`src/rtl/gtech_fd_pkg.sv`:
```
// gtech_fd_pkg
// Shared definitions for the gtech_fd_pipe elastic register pipeline.
//   FD_INIT_ONES : single bit replicated to build the all-ones default INIT value
//   occ_w()      : width of the occupancy counter for a given stage count
package gtech_fd_pkg;

    localparam logic FD_INIT_ONES = 1'b1;

    // Enough bits to count 0..depth occupied stages.
    function automatic int occ_w(input int depth);
        return $clog2(depth + 1);
    endfunction

endpackage

```
`src/rtl/gtech_fd_stage.sv`:
```
// gtech_fd_stage
// One slice of the elastic pipeline: a WIDTH-bit data register plus its valid bit.
// Ports:
//   clk   in   rising-edge clock
//   rst   in   synchronous active-high reset (data <- INIT, valid <- 0)
//   flush in   clears valid; data is left untouched
//   load  in   capture d and become valid (source is known valid when asserted)
//   drain in   contents move downstream this cycle; clear valid unless reloaded
//   d     in   data from the upstream source
//   q     out  registered data
//   valid out  registered valid bit
module gtech_fd_stage
    import gtech_fd_pkg::*;
#(
    parameter int               WIDTH = 8,
    parameter logic [WIDTH-1:0] INIT  = {WIDTH{FD_INIT_ONES}}
) (
    input  logic             clk,
    input  logic             rst,
    input  logic             flush,
    input  logic             load,
    input  logic             drain,
    input  logic [WIDTH-1:0] d,
    output logic [WIDTH-1:0] q,
    output logic             valid
);

    always_ff @(posedge clk) begin
        if (rst) begin
            q     <= INIT;
            valid <= 1'b0;
        end else begin
            // Data is frozen during a flush so the consumer-visible Q stays stable.
            if (load && !flush) begin
                q <= d;
            end
            if (flush) begin
                valid <= 1'b0;
            end else if (load) begin
                valid <= 1'b1;
            end else if (drain) begin
                valid <= 1'b0;
            end
        end
    end

endmodule

```
`src/rtl/gtech_fd_pipe.sv`:
```
// gtech_fd_pipe
// Elastic pipeline register: DEPTH stages of WIDTH-bit flops with per-stage valid
// bits, valid/ready back-pressure, bubble collapsing and a synchronous flush.
// Optional build macro: GTECH_FD_PIPE_OCC_EN adds the OCC occupancy port/counter.
// Ports:
//   CP      in   rising-edge clock
//   RST     in   synchronous active-high reset (wins over FLUSH)
//   FLUSH   in   invalidate all stages next edge; blocks input and output this cycle
//   D       in   input data
//   D_VALID in   producer has data on D
//   D_READY out  D is accepted this cycle (combinational on Q_READY)
//   Q       out  data of the last stage (shown regardless of valid)
//   QN      out  bitwise inverse of Q
//   Q_VALID out  last stage holds valid data
//   Q_READY in   consumer takes Q this cycle
//   OCC     out  number of occupied stages (GTECH_FD_PIPE_OCC_EN only)
module gtech_fd_pipe
    import gtech_fd_pkg::*;
#(
    parameter int               WIDTH = 8,
    parameter int               DEPTH = 2,
    parameter logic [WIDTH-1:0] INIT  = {WIDTH{FD_INIT_ONES}}
) (
    input  logic             CP,
    input  logic             RST,
    input  logic             FLUSH,
    input  logic [WIDTH-1:0] D,
    input  logic             D_VALID,
    output logic             D_READY,
    output logic [WIDTH-1:0] Q,
    output logic [WIDTH-1:0] QN,
    output logic             Q_VALID,
    input  logic             Q_READY
`ifdef GTECH_FD_PIPE_OCC_EN
    ,
    output logic [occ_w(DEPTH)-1:0] OCC
`endif
);

    logic [WIDTH-1:0] data [DEPTH];
    logic [DEPTH-1:0] valid;
    logic [DEPTH-1:0] stage_ready;
    logic [DEPTH-1:0] load;
    logic [DEPTH-1:0] drain;
    logic             in_xfer;

    // Ready chain: stage k can accept when it or any stage downstream of it is
    // empty, or the consumer is taking the last word. Accumulating "any empty"
    // from the output side gives the same result as the recursive chain
    // without a self-referencing vector.
    always_comb begin
        logic any_empty;
        any_empty   = 1'b0;
        stage_ready = '0;
        for (int k = DEPTH - 1; k >= 0; k--) begin
            any_empty      = any_empty | !valid[k];
            stage_ready[k] = any_empty | Q_READY;
        end
    end

    assign D_READY = stage_ready[0] & !FLUSH;
    assign in_xfer = D_VALID & D_READY;

    for (genvar k = 0; k < DEPTH; k++) begin : g_stage
        logic [WIDTH-1:0] src_data;
        logic             src_valid;

        if (k == 0) begin : g_src_in
            assign src_data  = D;
            assign src_valid = in_xfer;
        end else begin : g_src_prev
            assign src_data  = data[k-1];
            assign src_valid = valid[k-1];
        end

        if (k == DEPTH - 1) begin : g_drain_out
            assign drain[k] = valid[k] & Q_READY;
        end else begin : g_drain_mid
            assign drain[k] = valid[k] & stage_ready[k+1];
        end

        assign load[k] = src_valid & stage_ready[k];

        gtech_fd_stage #(
            .WIDTH (WIDTH),
            .INIT  (INIT)
        ) u_stage (
            .clk   (CP),
            .rst   (RST),
            .flush (FLUSH),
            .load  (load[k]),
            .drain (drain[k]),
            .d     (src_data),
            .q     (data[k]),
            .valid (valid[k])
        );
    end

    assign Q       = data[DEPTH-1];
    assign QN      = ~data[DEPTH-1];
    assign Q_VALID = valid[DEPTH-1] & !FLUSH;

`ifdef GTECH_FD_PIPE_OCC_EN
    localparam int OW = occ_w(DEPTH);

    logic          out_xfer;
    logic [OW-1:0] occ;

    assign out_xfer = Q_VALID & Q_READY;

    // Internal stage-to-stage moves never change the count; only the ends do.
    always_ff @(posedge CP) begin
        if (RST || FLUSH) begin
            occ <= '0;
        end else if (in_xfer && !out_xfer) begin
            occ <= occ + OW'(1);
        end else if (out_xfer && !in_xfer) begin
            occ <= occ - OW'(1);
        end
    end

    assign OCC = occ;
`endif

endmodule

```
`config.mk`:
```
export PLATFORM = asap7
export DESIGN_NAME = gtech_fd_pipe
export DESIGN_NICKNAME = d
export VERILOG_FILES = /design/src/rtl/gtech_fd_pkg.sv /design/src/rtl/gtech_fd_stage.sv /design/src/rtl/gtech_fd_pipe.sv
export SDC_FILE = /design/constraint.sdc
export NUM_CORES = 1
export LEC_CHECK = 0
export ABC_AREA = 1
export BUFFER_PORTS_ARGS = -buffer_cell BUFx2_ASAP7_75t_R
export CORE_MARGIN = 0.75
export CORE_UTILIZATION = 45
export CORNER = WC
export DETAILED_ROUTE_END_ITERATION = 16
export PLACE_DENSITY = 0.81
export SYNTH_ARGS = -nofsm -noshare
export SYNTH_HDL_FRONTEND = slang
export SYNTH_SLANG_ARGS = --single-unit
```
`constraint.sdc`:
```
# times in ps, capacitances in fF
create_clock -name CP -period 865 [get_ports CP]
set_input_delay 173 -clock CP [delete_from_list [all_inputs] [get_ports CP]]
set_output_delay 173 -clock CP [all_outputs]
set_load 1 [all_outputs]
```
* After elaboration in Yosys (flattened, before gate mapping) *
Index checks and enable logic that the tools add are counted.

word-level totals
  input bits = 13
  word-level logic and storage cells = 26
  register bits = 18
  output and inout bits = 18

cells by class
  reduce and logical (&&, ||, !) cells = 8
  bitwise operators = 10
  muxes and demuxes = 4

operators with widths
  cell                number
  8-bit NOT           1
  1-bit bitwise AND   6
  1-bit 2-to-1 mux    4
  2-bit nonzero test  2
  1-bit zero test     3
  1-bit OR            3
  1-bit logical AND   2
  2-bit OR reduction  1

* Logic depth before layout (Yosys ltp) *
Gate-level depths: netlist (run 1).

  word-level depth = 7
  depth in mapped cells = 6
  depth with buffers taken out = 5

* Modules after synthesis *
From an unflattened synthesis (run 1), not the netlist that was laid out.

second synthesis, totals
  cells, all modules = 121
  area total of the unflattened synthesis = 16.402 um^2

by module, submodules not included
  module          cells an instance  seq. area each (um^2)  times used  area an instance (um^2)
  gtech_fd_stage  51                 2.624                  2           7.640
  gtech_fd_pipe   19                 0.000                  1           1.123

* Worst setup path before layout (run 1) *
OpenSTA, ideal clock, no wires.

  kind = input to output
  start point = input Q_READY
  end point = output D_READY
  slack = 438.4 ps
  arrival time = 253.6 ps
  cell stages on the path = 3
  required time = 692.0 ps
  cells stage by stage = NOR2x2 -> AOI21x1 -> BUFx3

between the ends
  longest elaborated chain between the ends = 2

RTL lines
  element            line                 source
  from (decl)        gtech_fd_pipe.sv:33  input logic Q_READY
  1-bit OR           gtech_fd_pipe.sv:57  stage_ready[k] = any_empty | Q_READY;
  1-bit bitwise AND  gtech_fd_pipe.sv:61  assign D_READY = stage_ready[0] & !FLUSH;
  to (decl)          gtech_fd_pipe.sv:29  output logic D_READY,

No other way between the ends.

* Worst setup path after layout (run 1) *
Same ends and word-level chain as after synthesis.

==> impl_metrics.yaml, run 1 <==
run_status:
  outcome: "completed"
clocking:
  cts_resized: 0
  cts_setup_buffers: 0
  h-tree-depth: 1
  hold_buffers: 0
  cts-root-buf: "BUFx2"
  clock_latency_ps: 63
  cts_buffers: 3
  cts_num_sinks: 18
  cts.path.max_buffers: 2
  clk_pin_slew_ps: 43
  tritoncts: "done"
worst_setup_path:
  critical-path-max-stage-delay_ps: 89
  worst-r2r-setup-slack_ps: 500
  path_max_fanout: 9
  cp.depth: 4
  crit_type: "input port to output port"
  cp-end-kind: "output port"
  cp_common_cell: "BUFx2"
  start_kind: "input port"
  worst-path-buf-inv: 2
  rr_worst_depth: 5
  cp_data_arrival_time_ps: 373
  path_delay_family: "compound AO/OA/AOI/OAI gates"
  cp_slowest_cell: "AOI21x1"
  worstPathCellList: "BUFx2, NOR2x2, AOI21x1, BUFx2"
  cp.required_ps: 692
logic_synthesis:
  synth_top_area_share_pct: 37.0
  postSynthAreaPerCell_um2: 0.138
  synth_area_leader_cell: "DFFHQNx1"
  synth_nets: 116
  syn_area_um2: 14.2
  synthTopCellsByArea: "DFFHQNx1 37%, NAND3x1 18%, NAND2x2 8.2%"
  yosysWarningCount: 1
  seq_area_frac_synth_pct: 37.0
  synthDistinctLibCells: 18
  postSynthCellCount: 103
  synth-seq-cells: 18
global_route:
  top_usage_layer: "M3"
  grtUsagem3_pct: 11.7
  grt_pass1_vias: 881
  grt_max_degree: 11
  grt_use_m4_pct: 2.69
  use_m2_pct: 11.2
  grt.total_usage_pct: 5.68
  grt_pass1_wl_um: 362
  grt.overflow.total: 0
flow_run:
  drv_cap: 0
power_and_ir_drop:
  power_frac_clock_pct: 22.4
  p_sw_share_pct: 28.1
  power_frac_comb_pct: 20.2
  p_switching_mw: 0.0102
  p_leak_nw: 189
  p_int_mw: 0.0259
  p_per_area_nw_per_um2: 2110
  ir_worst_vdd_v: 0.00118
  total_power_mw: 0.0363
  seq_power_share_pct: 57.5
sta:
  finalSetupViolCount: 0
  max_freq_mhz: 1830
  final_max_slew_viol_count: 0
  rsz0062_at_grt: "false"
  hold_viol_final: 0
  post-route-min-period_ps: 546
  fin_skew_ps: 3.97
  period_share_pct: 63.1
  tightest_slew_ps: 198
  slew_headroom_pct: 38.2
  fin_tns_setup_ps: 0
cells_and_area:
  n_antenna_cell: 0
  layout.nets: 146
  drive_above_1_share_pct: 34.4
  final_util_pct: 57.2
  syn_to_final_growth_pct: 20.9
detailed_routing:
  dr_total_vias: 874
  drt-total-wl_um: 204
  drt-wirelength-per-cell_um: 1.19
  drtAntennaViolNets: 0
  via_per_inst: 5.11
  drcViolationCount: 0
  drt_iter0_markers: 1
  drtPass1Iterations: 4
floorplan:
  rows: 20
  core_um2: 30.0
  io_pins: 31
  initial_utilization_pct: 47.3
  die_area_um2: 50.7
  dieWidth_um: 7.12
  die-height_um: 7.12
place:
  hpwl_um: 176
  gp_congestion: 0.491
  io_buffer_count: 30
worst_hold_path:
  min_path_type: "flip-flop to flip-flop"
  min_path_cells: 3
worst register-to-register path: stages, from the launching register on:
cell and delay [ps]:
DFFHQNx1 108, NOR2x2 37, OR3x1 111, INVx8 40, NAND2x1 28, NAND2x2 21
metal layers:
| metal | share of wire [%] | up-vias | wire, µm |
|---|---|---|---|
| M6 | 0 | 0 | 0 |
| M3 | 50 | 42 | 103 |
| M1 | - | 376 | - |
| M2 | 37 | 439 | 75 |
| M7 | 0 | - | 0 |
| M5 | 3.4 | 0 | 7 |
| M4 | 8.8 | 17 | 18 |
through the flow:
stage          cells  setup WS (ps)  cell area, µm²  hold slack [ps]
6_report         171            319            17.2             92.2
5_1_grt          171            310            17.2             98.2
4_1_cts          171            319            17.2             93.5
3_5_place_dp     168            319            17.0             93.6
3_3_place_gp     168            324            17.0             93.0
2_1_floorplan    103            438            14.2             91.2
area by class of cell:
type / count / area, µm²
clock buffers: 3 / 0.219
fillers: 146 / 12.9
inverters: 23 / 1.12
multi-input cells: 57 / 7.23
flip-flops and latches: 18 / 5.25
well taps: 40 / 1.17
repair buffers: 30 / 2.19
power groups by stage:
stage | Combinational, mW | Clock (mW) | Sequential (mW)
global route | 0.00780 | 0.00907 | 0.0209
CTS | 0.00744 | 0.00839 | 0.0209
floorplan | 0.00563 | 0 | 0.0217
global placement | 0.00728 | 0 | 0.0216
detailed placement | 0.00743 | 0 | 0.0217
finish | 0.00733 | 0.00812 | 0.0209
sequential cells by signal, indices dropped and copies added (netlist names):
name	cells
g_stage.u_stage.q	16
g_stage.u_stage.valid	2
cells in the mapped netlist (all sizes together):
master / count
AO21: 1
INV: 23
NOR2: 2
OR3: 1
OAI21: 9
AOI21: 9
NAND3: 16
DFFHQN: 18
OA211: 1
NAND2: 17
AND3: 1
BUF: 5
path summary, 6_finish.rpt:
kind,start,to
worst min register to register,g_stage[0].u_stage.q[7]$_SDFFE_PP1P_,g_stage[0].u_stage.q[7]$_SDFFE_PP1P_
worst max register to register,g_stage[1].u_stage.valid$_SDFFE_PP0P_,g_stage[1].u_stage.q[5]$_SDFFE_PP1P_
worst min-delay path,g_stage[0].u_stage.q[7]$_SDFFE_PP1P_,g_stage[0].u_stage.q[7]$_SDFFE_PP1P_
worst max-delay path,Q_READY,D_READY
cells by family (layout without fill, tap and decap cells):
| group | Yosys count | after routing | synth area share [%] |
|---|---|---|---|
| flip-flops | 18 | 18 | 37.0 |
| buffers and inverters | 28 | 56 | 12.1 |
| AND/OR/NAND/NOR | 37 | 37 | 34.7 |
| AO/OA/AOI/OAI | 20 | 20 | 16.2 |
layout by cell type, fill, tap and decap left out:
cell	n
AND3x1	1
AO21x1	1
AOI21x1	9
BUFx2	33
DFFHQNx1	18
INVx1	21
INVx2	1
INVx8	1
NAND2x1	9
NAND2x2	8
NAND3x1	16
NOR2x1	1
NOR2x2	1
OA211x2	1
OAI21x1	9
OR3x1	1
Note: power is estimated with default switching activity, not from simulation.
==> inputs of run 2 (changes only) <==
==> constraint.sdc (replaced) <==
# times in ps, capacitances in fF
create_clock -name CP -period 515 [get_ports CP]
set_input_delay 103 -clock CP [delete_from_list [all_inputs] [get_ports CP]]
set_output_delay 103 -clock CP [all_outputs]
set_load 1 [all_outputs]
==> run 2 against run 1 <==
Sequential cell count is the same; largest power group unchanged; clock power grew 75%; design area grew 0.42%; core utilization grew 0.24 points; sequential power grew 67%; non-clock buffer count grew 1; power grew 69%; combinational power grew 68%; clock skew grew 0.93 ps; worst hold slack lost 19 ps; routed wire length grew 0.98%; sequential share of layout area shrank 0.13 points.
==> impl_metrics.yaml, run 2 (synthesized netlist as in run 1, its figures left out) <==
run_status:
  outcome: "completed"
worst_setup_path:
  cp.required_ps: 412
  crit_type: "flip-flop to output port"
  cp-end-kind: "output port"
  worstPathCellList: "NOR2x2, AOI21x1, BUFx2"
  path_delay_family: "flip-flops"
  start_kind: "flip-flop"
  cp_data_arrival_time_ps: 266
  worst-path-buf-inv: 1
  path_max_fanout: 4
  cp_slowest_cell: "DFFHQNx1"
  critical-path-max-stage-delay_ps: 108
cells_and_area:
  final-instance-count-excl-fill: 172
  reg_top3: "g_stage.u_stage.q: 16 flops, g_stage.u_stage.valid: 2 flops"
  largest_reg_flops: 16
  n_antenna_cell: 0
  layout_common_cells: "34 x BUFx2, 21 x INVx1, 18 x DFFHQNx1, 16 x NAND3x1"
  syn_to_final_growth_pct: 21.5
  drive_above_1_share_pct: 34.8
  largest_register: "g_stage.u_stage.q"
  layout.nets: 147
  mostFrequentLayoutCell: "BUFx2"
  final_area_um2: 17.2
global_route:
  grt.overflow.total: 0
  grt.total_usage_pct: 5.54
  grt_max_degree: 11
  grt_pass1_wl_um: 363
  grt_pass1_vias: 925
clocking:
  cts.path.max_buffers: 2
  hold_buffers: 0
  cts_setup_buffers: 0
  clock_latency_ps: 65
  cts_resized: 0
  cts-root-buf: "BUFx2"
  tritoncts: "done"
  cts_num_sinks: 18
  clk_pin_slew_ps: 46
  cts_buffers: 3
  h-tree-depth: 1
sta:
  fin_skew_ps: 4.90
  final_max_slew_viol_count: 0
  finalSetupViolCount: 0
  hold_viol_final: 0
  period_share_pct: 71.6
  post-route-min-period_ps: 369
  setup_ws_ps: 146
  slew_headroom_pct: 39.1
  rsz0062_at_grt: "false"
  max_freq_mhz: 2710
  tightest_slew_ps: 195
  fin_tns_setup_ps: 0
place:
  dpl_worst_slack_ps: 134
  placed_area_um2: 17.0
  gp_congestion: 0.489
  io_buffer_count: 30
  hpwl_um: 168
  dpl.cell_count: 169
detailed_routing:
  wl_m4_um: 26
  drt-wirelength-per-cell_um: 1.20
  drcViolationCount: 0
  wl_m3_um: 93
  drtPass1Iterations: 2
  drt-total-wl_um: 206
  via_per_inst: 5.33
  m2_length_um: 78
  dr_total_vias: 917
  drt_iter0_markers: 12
  drtAntennaViolNets: 0
flow_run:
  drv_cap: 0
floorplan:
  rows: 20
  core_um2: 30.0
  dieWidth_um: 7.12
  io_pins: 31
  die_area_um2: 50.7
  initial_utilization_pct: 47.3
  die-height_um: 7.12
power_and_ir_drop:
  p_leak_nw: 190
  p_switching_mw: 0.0178
  ir_worst_vdd_v: 0.00203
  power_frac_comb_pct: 20.0
  p_per_area_nw_per_um2: 3570
  power_frac_clock_pct: 23.1
  p_sw_share_pct: 28.9
  seq_power_share_pct: 56.9
  p_int_mw: 0.0436
worst_hold_path:
  min_path_type: "input port to flip-flop"
[run 2: changes by cell type in the layout (fill, tap and decap cells not counted), sizes merged]
cell | previous run | this run
BUF | 33 | 34
[run 2: final cells by class]
| class | count | area (µm²) |
|---|---|---|
| Tap cell | 40 | 1.17 |
| Inverter | 23 | 1.12 |
| Timing Repair Buffer | 31 | 2.26 |
| Fill cell | 155 | 12.8 |
| Clock buffer | 3 | 0.219 |
| Multi-Input combinational cell | 57 | 7.23 |
| Sequential cell | 18 | 5.25 |
[run 2: path summary, 6_finish.rpt]
path | start | end | slack [ps] | cells past startpoint
hold reg to reg | g_stage[0].u_stage.q[5]$_SDFFE_PP1P_ | g_stage[0].u_stage.q[5]$_SDFFE_PP1P_ | 93 | 3
hold / removal | D[5] | g_stage[0].u_stage.q[5]$_SDFFE_PP1P_ | 73 | 3
setup / recovery | g_stage[1].u_stage.valid$_SDFFE_PP0P_ | D_READY | 146 | 3
setup reg to reg | g_stage[1].u_stage.valid$_SDFFE_PP0P_ | g_stage[1].u_stage.q[6]$_SDFFE_PP1P_ | 154 | 5
[run 2: routing by layer]
layer | up-vias | track usage [%] | part of all wire, %
M7 | - | 0 | 0
M1 | 378 | - | -
M3 | 53 | 10.5 | 45
M5 | 0 | 1.74 | 3.9
M6 | 0 | 0 | 0
M4 | 19 | 3.19 | 13
M2 | 467 | 11.7 | 38
[run 2: worst reg2reg max path: cells and delay by family, from the launching register on]
family | cells | stage delay [ps]
flip-flops | 1 | 108
AND/OR/NAND/NOR | 4 | 196
buffers and inverters | 1 | 37
[run 2: metrics by stage]
| step | hold slack [ps] | power [mW] | utilization (%) |
|---|---|---|---|
| CTS | 73.4 | 0.0617 | 57.4 |
| detailed placement | 94.3 | 0.0488 | 56.7 |
| global placement | 93.4 | 0.0486 | 56.7 |
| finish | 73.3 | 0.0615 | 57.4 |
| floorplan | 91.2 | 0.0457 | - |
| global route | 70.0 | 0.0635 | 57.4 |
[run 2: power by group through the flow]
stage / registers (mW) / clock network, mW / logic (mW)
floorplan: 0.0364 / 0 / 0.00938
global placement: 0.0363 / 0 / 0.0123
detailed placement: 0.0363 / 0 / 0.0124
CTS: 0.0350 / 0.0143 / 0.0124
global route: 0.0351 / 0.0154 / 0.0130
finish: 0.0350 / 0.0142 / 0.0123
==> inputs of run 3 (changes only) <==
--- a/config.mk
+++ b/config.mk
@@ -5,13 +5,13 @@
 export SDC_FILE = /design/constraint.sdc
 export NUM_CORES = 1
 export LEC_CHECK = 0
-export ABC_AREA = 1
+export ABC_AREA = 0
 export BUFFER_PORTS_ARGS = -buffer_cell BUFx2_ASAP7_75t_R
 export CORE_MARGIN = 0.75
 export CORE_UTILIZATION = 45
 export CORNER = WC
 export DETAILED_ROUTE_END_ITERATION = 16
-export PLACE_DENSITY = 0.81
+export PLACE_DENSITY = 0.84
 export SYNTH_ARGS = -nofsm -noshare
 export SYNTH_HDL_FRONTEND = slang
 export SYNTH_SLANG_ARGS = --single-unit
==> constraint.sdc (replaced) <==
# times in ps, capacitances in fF
create_clock -name CP -period 330 [get_ports CP]
set_input_delay 66 -clock CP [delete_from_list [all_inputs] [get_ports CP]]
set_output_delay 66 -clock CP [all_outputs]
set_load 1 [all_outputs]
==> run 3 against run 2 <==
The run now ends with setup timing unresolved; clock skew about the same; global-route usage grew 0.11 points; combinational power is 8% lower; synthesized cell count rose by 7.8%; clock power up 91%; via count increased by 4.4%; sequential cell count stayed put; register-to-register slack got worse by 130 ps; core utilization down 0.15 points; routed wire length increased by 1.9%; largest power group unchanged.
==> impl_metrics.yaml, run 3 <==
sta:
  tightest_slew_ps: 73.7
  hold_viol_final: 0
  setup_ws_ps: -6.40
  post-route-min-period_ps: 336
  slew_headroom_pct: 77.0
  rsz0062_at_grt: "true"
  final_max_slew_viol_count: 0
  finalSetupViolCount: 1
  max_freq_mhz: 2970
  fin_skew_ps: 4.93
  period_share_pct: 102
clocking:
  cts.path.max_buffers: 2
  h-tree-depth: 1
  clk_pin_slew_ps: 49
  cts-root-buf: "BUFx2"
  cts_buffers: 3
  clock_latency_ps: 66
  cts_num_sinks: 18
  tritoncts: "done"
  hold_buffers: 0
detailed_routing:
  drtAntennaViolNets: 0
  drt_iter0_markers: 4
  drt-wirelength-per-cell_um: 1.14
  drtPass1Iterations: 2
  drt-total-wl_um: 210
  via_per_inst: 5.17
  dr_total_vias: 957
  drcViolationCount: 0
power_and_ir_drop:
  p_switching_mw: 0.0222
  power_frac_clock_pct: 29.6
  p_sw_share_pct: 24.3
  ir_worst_vdd_v: 0.00347
  p_int_mw: 0.0689
  p_per_area_nw_per_um2: 5420
  total_power_mw: 0.0914
  seq_power_share_pct: 58.0
  p_leak_nw: 209
  power_frac_comb_pct: 12.3
logic_synthesis:
  seq_area_frac_synth_pct: 38.9
  synth_top_area_share_pct: 38.9
  synth_area_leader_cell: "DFFHQNx1"
  yosysWarningCount: 1
  ys_dominant_reg_cell: "DFFHQNx1"
  postSynthAreaPerCell_um2: 0.122
  syn_area_um2: 13.5
  synth_common_cells: "27 x INVx1, 18 x DFFHQNx1, 10 x OR3x1, 9 x AND2x2"
  synthDistinctLibCells: 19
  yosysMostFrequentCell: "INVx1"
  synth_nets: 124
  synth-seq-cells: 18
  postSynthCellCount: 111
  synthTopCellsByArea: "DFFHQNx1 39%, INVx1 8.7%, AND5x1 6.9%"
  ys_async_sr_fraction_pct: 0
worst_hold_path:
  min_path_type: "input port to flip-flop"
  hp-start: "RST"
  worst_hold_path.endpoint: "g_stage[1].u_stage.q[0]$_SDFFE_PP1P_"
  min_path_cells: 2
global_route:
  grt.overflow.total: 0
  grt.total_usage_pct: 5.64
  use_m2_pct: 12.5
  grt_max_degree: 19
  top_usage_layer: "M2"
  grt_pass1_wl_um: 375
  grt_use_m4_pct: 2.23
  grtUsagem3_pct: 11.0
  grt_pass1_vias: 950
worst_setup_path:
  rr_worst_depth: 5
  cp_data_arrival_time_ps: 270
  worst-r2r-setup-slack_ps: 21
  cp-end-kind: "output port"
  r2r-start: "g_stage[0].u_stage.valid$_SDFFE_PP0P_"
  crit_type: "flip-flop to output port"
  path_max_fanout: 2
  cp.required_ps: 264
  r2r_end: "g_stage[0].u_stage.q[1]$_SDFFE_PP1P_"
  start_kind: "flip-flop"
floorplan:
  initial_utilization_pct: 45.8
  die-height_um: 6.98
  rows: 20
  die_area_um2: 48.7
  core_um2: 29.5
  dieWidth_um: 6.98
  io_pins: 31
cells_and_area:
  layout_common_cells: "39 x BUFx2, 27 x INVx1, 18 x DFFHQNx1, 9 x OR3x1, 9 x AND2x2"
  drive_above_1_share_pct: 40.7
  reg_top3: "g_stage.u_stage.q: 16 flops, g_stage.u_stage.valid: 2 flops"
  final_util_pct: 57.3
  layout.nets: 159
  largest_reg_flops: 16
  n_antenna_cell: 0
  syn_to_final_growth_pct: 24.9
  mostFrequentLayoutCell: "BUFx2"
  nFillCells: 190
  largest_register: "g_stage.u_stage.q"
  multiInputGateArea_um2: 6.15
  regArea_um2: 5.25
flow_run:
  drv_cap: 0
run_status:
  outcome: "finished, violations left"
  violations: "setup timing"
place:
  gp_congestion: 0.464
  io_buffer_count: 30
  hpwl_um: 167
==> run 3: cell count changes in the layout (fill, tap and decap cells not counted), sizes merged, moves of 7 or more <==
| cell | change |
|---|---|
| NAND2 | -17 |
| NAND3 | -16 |
| AND2 | +9 |
| BUF | +7 |
| OR3 | +9 |
| AO21 | +7 |
| AND5 | +8 |
==> run 3: worst max-delay path, stage by stage (launching register included) <==
cell      delay, ps
DFFHQNx1         90
OR3x1            53
AND2x2           34
BUFx3            27
==> run 3: logic make-up (layout without fill, tap and decap cells) <==
family	count (synthesis)	count (layout)	share of synthesized area (%)
AOI/OAI and AO/OA	26	26	21.0
buffers and inverters	36	69	16.7
DFF	18	18	38.9
and+or+nand+nor	31	32	23.4
==> run 3: worst max-delay path by stage <==
stage | to | cells past startpoint | start
global route | D_READY | 3 | g_stage[1].u_stage.valid$_SDFFE_PP0P_
floorplan | D_READY | 2 | g_stage[1].u_stage.valid$_SDFFE_PP0P_
finish | D_READY | 3 | g_stage[1].u_stage.valid$_SDFFE_PP0P_
CTS | D_READY | 3 | g_stage[1].u_stage.valid$_SDFFE_PP0P_
global placement | g_stage[1].u_stage.q[2]$_SDFFE_PP1P_ | 4 | g_stage[1].u_stage.valid$_SDFFE_PP0P_
detailed placement | g_stage[1].u_stage.q[1]$_SDFFE_PP1P_ | 4 | g_stage[1].u_stage.valid$_SDFFE_PP0P_
==> run 3: power groups by stage <==
stage | registers [mW] | clock network (mW) | logic, mW
finish | 0.0530 | 0.0271 | 0.0113
global route | 0.0531 | 0.0290 | 0.0121
CTS | 0.0530 | 0.0275 | 0.0110
detailed placement | 0.0554 | 0 | 0.0105
global placement | 0.0553 | 0 | 0.0103
floorplan | 0.0553 | 0 | 0.00831
==> run 3: repair_timing <==
item / in CTS / in global routing
endpoints found under the setup margin: 1 / 4
cloned: 0 / 1
resized for setup: 1 / 2
pin swaps: 2 / 1
setup buffers: 3 / 1
==> run 3: metrics by stage <==
step           area [µm²]  setup slack [ps]  hold slack (ps)  std cells  setup TNS [ps]
2_1_floorplan        13.5              44.8             97.7        111               0
3_3_place_gp         16.1              36.3             99.4        176               0
3_5_place_dp         16.1              28.2             99.5        176               0
4_1_cts              16.6             -7.20             43.0        183           -7.20
5_1_grt              16.9             -18.4             43.5        185           -18.4
6_report             16.9             -6.40             43.3        185           -6.40
==> run 3: cell type report <==
type,count,share of cell area [%]
inverter,28,7.43
timing repair buffer,37,16.1
tap,40,6.91
multi-input combinational,58,36.5
clock buffer,4,1.99
sequential,18,31.1
==> run 3: layer usage <==
layer	routed length (µm)	vias up	share of wire, %
M5	5	0	2.4
M4	21	11	10
M2	85	461	40
M3	98	57	47
M6	0	0	0
M7	0	-	0
M1	-	428	-
